===== src/rtl/class_hvec_pkg.sv =====
// Shared types and default sizing for the class-hypervector store and streamer.
package class_hvec_pkg;

  localparam int DEF_FRAME_W     = 64;
  localparam int DEF_NUM_CLASSES = 8;
  localparam int DEF_NUM_FRAMES  = 3;
  localparam int DEF_CLASS_W     = $clog2(DEF_NUM_CLASSES);
  localparam int DEF_FRAME_IDX_W = $clog2(DEF_NUM_FRAMES);

  typedef enum logic {IDLE, STREAM} state_t;

  typedef logic [DEF_FRAME_W-1:0]     frame_t;
  typedef logic [DEF_CLASS_W-1:0]     class_idx_t;
  typedef logic [DEF_FRAME_IDX_W-1:0] frame_idx_t;

endpackage


===== src/rtl/class_hvec_store.sv =====
// Class-hypervector register array: one synchronous write port, one
// combinational read port, cleared by reset.
module class_hvec_store
  import class_hvec_pkg::*;
#(
  parameter int FRAME_W     = DEF_FRAME_W,
  parameter int NUM_CLASSES = DEF_NUM_CLASSES,
  parameter int NUM_FRAMES  = DEF_NUM_FRAMES,
  parameter int CLASS_W     = $clog2(NUM_CLASSES),
  parameter int FRAME_IDX_W = $clog2(NUM_FRAMES)
) (
  input  logic                   clk,
  input  logic                   rst_n,
  input  logic                   wr_en_i,
  input  logic [CLASS_W-1:0]     wr_class_i,
  input  logic [FRAME_IDX_W-1:0] wr_frame_i,
  input  logic [FRAME_W-1:0]     wr_data_i,
  input  logic [CLASS_W-1:0]     rd_class_i,
  input  logic [FRAME_IDX_W-1:0] rd_frame_i,
  output logic [FRAME_W-1:0]     rd_data_o
);

  logic [FRAME_W-1:0] mem_q [NUM_CLASSES][NUM_FRAMES];

  // Callers qualify wr_en_i with range checks, so indices here are in range.
  always_ff @(posedge clk or negedge rst_n) begin
    if (!rst_n) begin
      for (int c = 0; c < NUM_CLASSES; c++) begin
        for (int f = 0; f < NUM_FRAMES; f++) begin
          mem_q[c][f] <= '0;
        end
      end
    end else if (wr_en_i) begin
      mem_q[wr_class_i][wr_frame_i] <= wr_data_i;
    end
  end

  assign rd_data_o = mem_q[rd_class_i][rd_frame_i];

endmodule


===== src/rtl/class_hvec_stream.sv =====
// Writable class-hypervector store that streams one class, or all classes in
// sweep mode, frame by frame over a valid/ready interface.
module class_hvec_stream
  import class_hvec_pkg::*;
#(
  parameter int FRAME_W     = DEF_FRAME_W,
  parameter int NUM_CLASSES = DEF_NUM_CLASSES,
  parameter int NUM_FRAMES  = DEF_NUM_FRAMES,
  parameter int CLASS_W     = $clog2(NUM_CLASSES),
  parameter int FRAME_IDX_W = $clog2(NUM_FRAMES)
) (
  input  logic                   clk,
  input  logic                   rst_n,
  input  logic                   req_valid,
  output logic                   req_ready,
  input  logic [CLASS_W-1:0]     req_class,
  input  logic                   req_sweep,
  output logic                   out_valid,
  input  logic                   out_ready,
  output logic [FRAME_W-1:0]     out_data,
  output logic [CLASS_W-1:0]     out_class,
  output logic [FRAME_IDX_W-1:0] out_frame,
  output logic                   out_last,
  output logic                   out_sweep_last,
  input  logic                   wr_en,
  input  logic [CLASS_W-1:0]     wr_class,
  input  logic [FRAME_IDX_W-1:0] wr_frame,
  input  logic [FRAME_W-1:0]     wr_data,
  output logic                   err_oob
);

  localparam int LC_I = NUM_CLASSES - 1;
  localparam int LF_I = NUM_FRAMES - 1;
  localparam logic [CLASS_W-1:0]     LAST_CLASS = LC_I[CLASS_W-1:0];
  localparam logic [FRAME_IDX_W-1:0] LAST_FRAME = LF_I[FRAME_IDX_W-1:0];
  localparam logic [CLASS_W:0]       CLASS_CNT  = NUM_CLASSES[CLASS_W:0];
  localparam logic [FRAME_IDX_W:0]   FRAME_CNT  = NUM_FRAMES[FRAME_IDX_W:0];

  state_t                 state_q, state_d;
  logic                   sweep_q, sweep_d;
  logic                   valid_q, valid_d;
  logic [CLASS_W-1:0]     class_q, class_d;
  logic [FRAME_IDX_W-1:0] frame_q, frame_d;
  logic [FRAME_W-1:0]     data_q;
  logic                   last_q, last_d;
  logic                   slast_q, slast_d;
  logic                   err_q, err_d;
  logic                   load;
  logic                   req_in_range, wr_in_range, wr_ok;
  logic [FRAME_W-1:0]     rd_data;

  assign req_in_range = req_sweep || ({1'b0, req_class} < CLASS_CNT);
  assign wr_in_range  = ({1'b0, wr_class} < CLASS_CNT) && ({1'b0, wr_frame} < FRAME_CNT);
  assign wr_ok        = wr_en && wr_in_range;

  // The read port is addressed with the next counters, so the output register
  // captures the array contents before any same-edge write lands.
  class_hvec_store #(
    .FRAME_W    (FRAME_W),
    .NUM_CLASSES(NUM_CLASSES),
    .NUM_FRAMES (NUM_FRAMES),
    .CLASS_W    (CLASS_W),
    .FRAME_IDX_W(FRAME_IDX_W)
  ) u_store (
    .clk       (clk),
    .rst_n     (rst_n),
    .wr_en_i   (wr_ok),
    .wr_class_i(wr_class),
    .wr_frame_i(wr_frame),
    .wr_data_i (wr_data),
    .rd_class_i(class_d),
    .rd_frame_i(frame_d),
    .rd_data_o (rd_data)
  );

  always_comb begin
    state_d = state_q;
    sweep_d = sweep_q;
    valid_d = valid_q;
    class_d = class_q;
    frame_d = frame_q;
    load    = 1'b0;
    err_d   = wr_en && !wr_in_range;
    if (state_q == IDLE) begin
      if (req_valid && req_in_range) begin
        state_d = STREAM;
        sweep_d = req_sweep;
        valid_d = 1'b1;
        class_d = req_sweep ? '0 : req_class;
        frame_d = '0;
        load    = 1'b1;
      end else if (req_valid) begin
        err_d = 1'b1;
      end
    end else if (valid_q && out_ready) begin
      if (frame_q != LAST_FRAME) begin
        frame_d = frame_q + 1'b1;
        load    = 1'b1;
      end else if (sweep_q && (class_q != LAST_CLASS)) begin
        class_d = class_q + 1'b1;
        frame_d = '0;
        load    = 1'b1;
      end else begin
        state_d = IDLE;
        valid_d = 1'b0;
      end
    end
    last_d  = (frame_d == LAST_FRAME);
    slast_d = last_d && (!sweep_d || (class_d == LAST_CLASS));
  end

  always_ff @(posedge clk or negedge rst_n) begin
    if (!rst_n) begin
      state_q <= IDLE;
      sweep_q <= 1'b0;
      valid_q <= 1'b0;
      class_q <= '0;
      frame_q <= '0;
      data_q  <= '0;
      last_q  <= 1'b0;
      slast_q <= 1'b0;
      err_q   <= 1'b0;
    end else begin
      state_q <= state_d;
      sweep_q <= sweep_d;
      valid_q <= valid_d;
      err_q   <= err_d;
      if (load) begin
        class_q <= class_d;
        frame_q <= frame_d;
        data_q  <= rd_data;
        last_q  <= last_d;
        slast_q <= slast_d;
      end
    end
  end

  assign req_ready      = (state_q == IDLE);
  assign out_valid      = valid_q;
  assign out_data       = data_q;
  assign out_class      = class_q;
  assign out_frame      = frame_q;
  assign out_last       = last_q;
  assign out_sweep_last = slast_q;
  assign err_oob        = err_q;

endmodule


===== config.mk =====
export PLATFORM = ihp-sg13g2
export DESIGN_NAME = class_hvec_stream
export DESIGN_NICKNAME = d
export VERILOG_FILES = /design/src/rtl/class_hvec_pkg.sv /design/src/rtl/class_hvec_store.sv /design/src/rtl/class_hvec_stream.sv
export SDC_FILE = /design/constraint.sdc
export NUM_CORES = 2
export LEC_CHECK = 0
export ABC_AREA = 1
export BUFFER_PORTS_ARGS = -buffer_cell sg13g2_buf_2
export CORE_MARGIN = 20
export CORE_UTILIZATION = 53
export CTS_BUF_LIST = sg13g2_buf_4 sg13g2_buf_8 sg13g2_buf_16
export CTS_CLUSTER_DIAMETER = 120
export DETAILED_ROUTE_END_ITERATION = 16
export PLACE_DENSITY = 0.72
export SYNTH_ARGS = -nofsm -noshare
export SYNTH_HDL_FRONTEND = slang
export SYNTH_HIERARCHICAL = 1
export SYNTH_SLANG_ARGS = --single-unit
export TNS_END_PERCENT = 20

===== constraint.sdc =====
create_clock -name clk -period 3.2 [get_ports clk]
set_input_delay 0.16 -clock clk [delete_from_list [all_inputs] [get_ports clk]]
set_output_delay 0.16 -clock clk [all_outputs]
set_load 0.02 [all_outputs]

==> impl_metrics.yaml <==
setup_path:
  crit_family: "simple AND/OR/NAND/NOR gates"
  crit_path_max_incr_delay_ns: 0.62
  critical_path.startpoint: "out_class[0]"
  worstSetupPathType: "flop to flop"
  r2r-start: "out_class[0]"
  path_buf_inv: 5
  critical_path_arrival_ns: 3.11
  cp-start-kind: "flop"
  cp.required_ns: 3.52
  path_max_fanout: 8
  critPathCaptureType: "flop"
  crit_chain: "inv_1 -> o21ai_1 -> nand2_1 -> nand2_1 -> nand2_2 -> inv_1 -> a21o_1 -> inv_1 -> nor2_1 -> buf_4 -> buf_1 -> nand3_1 -> nand2_1 -> mux2_1"
  cp_slowest_cell: "nor2_1"
pwr:
  netSwitchingPower_mw: 20.10
  vdd_ir_drop_max_uv: 17230
  p_leak_nw: 8938
  swShare: 0.2807
  power_mw: 71.60
  p_clk_frac: 0.255
  internal-power_mw: 51.49
  pwr-share-seq: 0.467
  pwr-share-comb: 0.277
  powerDensity_nw_per_um2: 438.1
floorplan:
  start_util: 0.5334
  die_w_um: 579.9
  taps: 0
  die-area_um2: 336200
  rows: 142
  dieHeight_um: 579.9
  core_area_um2: 289600
  ios: 152
synthesis:
  seq_area_frac_synth: 0.5109
  post_synth.cell_area_avg_um2: 16.54
  synthFlopType: "dfrbpq_1"
  yosys_warnings: 4
  syn_inst: 9342
  synth_common_cells: "2385 x nand2_1, 1679 x o21ai_1, 1611 x dfrbpq_1, 1020 x nand3_1, 668 x inv_1"
  synth_cell_types: 29
  synth_most_common_cell: "nand2_1"
  syn_area_um2: 154500
  synth_top_cell_by_area: "dfrbpq_1"
  synthTopCellsByArea: "dfrbpq_1 51%, nand2_1 11%, o21ai_1 9.9%, nand3_1 6.0%, buf_8 5.9%"
  ys_ff_latch: 1611
  synth.top_cell.area_share: 0.5109
  syn_nets: 9420
cts:
  clock_sinks: 1611
  h-tree-depth: 5
  path_clk_slew_ns: 0.02
  cts_inserted_buffers: 252
  tritoncts: "done"
  clk_path_buf_depth: 4
  clock_latency_ns: 0.45
  clockRootBuffer: "buf_16"
  ctsResizeCount: 0
detailed_routing:
  wl_um: 329700
  wl_per_cell_um: 31.29
  drt_first_pass_iters: 5
  drtAntennaViolNets: 0
  wl_metal3_um: 147900
  wl_metal2_um: 164400
  first_iter_violations: 4463
  metal4_length_um: 17200
  num_vias: 69570
  viasPerCell: 6.602
  drc: 0
sta:
  timing.final.crit_share: 0.8723
  setup_viol: 0
  clock_skew_ns: 0.02042
  tightest_slew_ns: 0.9293
  rsz0062_at_grt: "no"
  tns_ns: 0
  finalWorstSetupSlack_ns: 0.4088
  fin_crit_ns: 2.791
  slew_violations: 0
  hold_violations: 0
  relSlewSlack: 0.6294
  fmax_ghz: 0.3583
  drv_fanout: 2
grt:
  grt_pass1_wl_um: 498100
  grt_max_degree: 17
  antenna_found_initial: 2
  grt_pass1_vias: 68390
  globalRoute.totalOverflow: 0
  grt.total_usage: 0.1226
min_path:
  hold_class: "input pin to flop"
  hp-start: "wr_class[0]"
placed_design:
  place_ws_ns: 0.4211
  place_congestion: 0.4781
  io_buffers: 151
  hpwl_um: 243900
layout:
  drive_above_1_share: 0.08980
  nNetsFinal: 10600
  ff_latch_area_um2: 78920
  multi_input_area_um2: 54460
  fillCellCount: 15400
  synthToLayoutAreaGrowth_pct: 5.791
  finalCoreUtilization: 0.5643
run_status:
  violations: "max-fanout violations"
  status: "finished, violations left"
run:
  maxCapViolations: 0
==> worst register-to-register path, stage delays in order, from the launching register on <==
cell and delay [ns]:
dfrbpq_1 0.21, inv_1 0.07, o21ai_1 0.10, nand2_1 0.08, nand2_1 0.05, nand2_2 0.12, inv_1 0.11, a21o_1 0.13
inv_1 0.18, nor2_1 0.62, buf_4 0.37, buf_1 0.30, nand3_1 0.17, nand2_1 0.07, mux2_1 0.09
==> power groups by stage <==
stage          clock network, mW  registers, mW  logic [mW]
4_1_cts                     18.2           33.5        19.6
5_1_grt                     18.9           33.7        21.9
3_3_place_gp                   0           33.6        19.0
3_5_place_dp                   0           33.6        19.4
2_1_floorplan                  0           33.4        17.0
6_report                    18.3           33.5        19.9
==> logic make-up after synthesis <==
family	Yosys count	share of synthesized area
mux	64	0.007517
buf+inv	1517	0.1366
simple gates	4197	0.2233
flops	1611	0.5109
compound gates	1953	0.1217
==> registers in the layout, indices dropped and copies added (netlist names) <==
register and flops:
sweep_q 1, out_sweep_last 1, out_data 64, out_last 1, u_store/mem_q 1536, state_q 1, err_oob 1, out_frame 2
out_class 3, out_valid 1
==> final cells by class <==
| cell class | count | area share |
|---|---|---|
| flip-flops and latches | 1611 | 0.4829 |
| multi-input cells | 6214 | 0.3332 |
| repair buffers | 1766 | 0.08711 |
| clock buffers | 265 | 0.07356 |
| inverters | 678 | 0.02301 |
| diodes | 3 | 0.00009993 |
| clock inverters | 1 | 0.00004441 |
==> layout by cell type (no fill, tap or decap), types with 72 or more instances in the layout <==
cell type / n
nand2_1: 2385
o21ai_1: 1679
dfrbpq_1: 1611
buf_1: 1426
nand3_1: 1020
inv_1: 668
nand2b_1: 444
buf_16: 265
buf_2: 242
a21oi_2: 196
nand2b_2: 122
nor2_1: 82
dlygate4sd3_1: 73
a21oi_1: 72
==> through the flow <==
step | std cells | cell area (um2) | hold WS (ns)
6_report | 10540 | 163400 | 0.1285
3_3_place_gp | 10200 | 150200 | 0.2744
2_1_floorplan | 9342 | 154500 | 0.2505
3_5_place_dp | 10200 | 150200 | 0.2787
4_1_cts | 10540 | 163400 | 0.007759
5_1_grt | 10540 | 163400 | 0.006329
==> metal layers <==
| metal | GRT usage | part of all wire | vias to the layer above |
|---|---|---|---|
| Metal5 | 0 | 0.00062 | - |
| Metal4 | 0.004222 | 0.052 | 32 |
| Metal3 | 0.1988 | 0.45 | 2396 |
| Metal2 | 0.2967 | 0.50 | 33260 |
| Metal1 | - | - | 33890 |
==> path summary, 6_finish.rpt <==
check                                      endpoint  slack [ns]  cells after the start
worst max-delay path                   out_data[52]        0.41                     14
worst min-delay path             u_store/mem_q[708]        0.13                      4
worst max register to register         out_data[52]        0.41                     14
worst min register to register  u_store/mem_q[1489]        0.28                      2
max in group asynchronous        u_store/mem_q[571]        1.92                      6
min in group asynchronous        u_store/mem_q[432]        0.25                      2
==> what timing repair did <==
action,CTS,global route
hold buffers,73,0
setup buffers,0,0
hold endpoints to repair,236,0
Note: power is estimated with default switching activity, not from simulation.
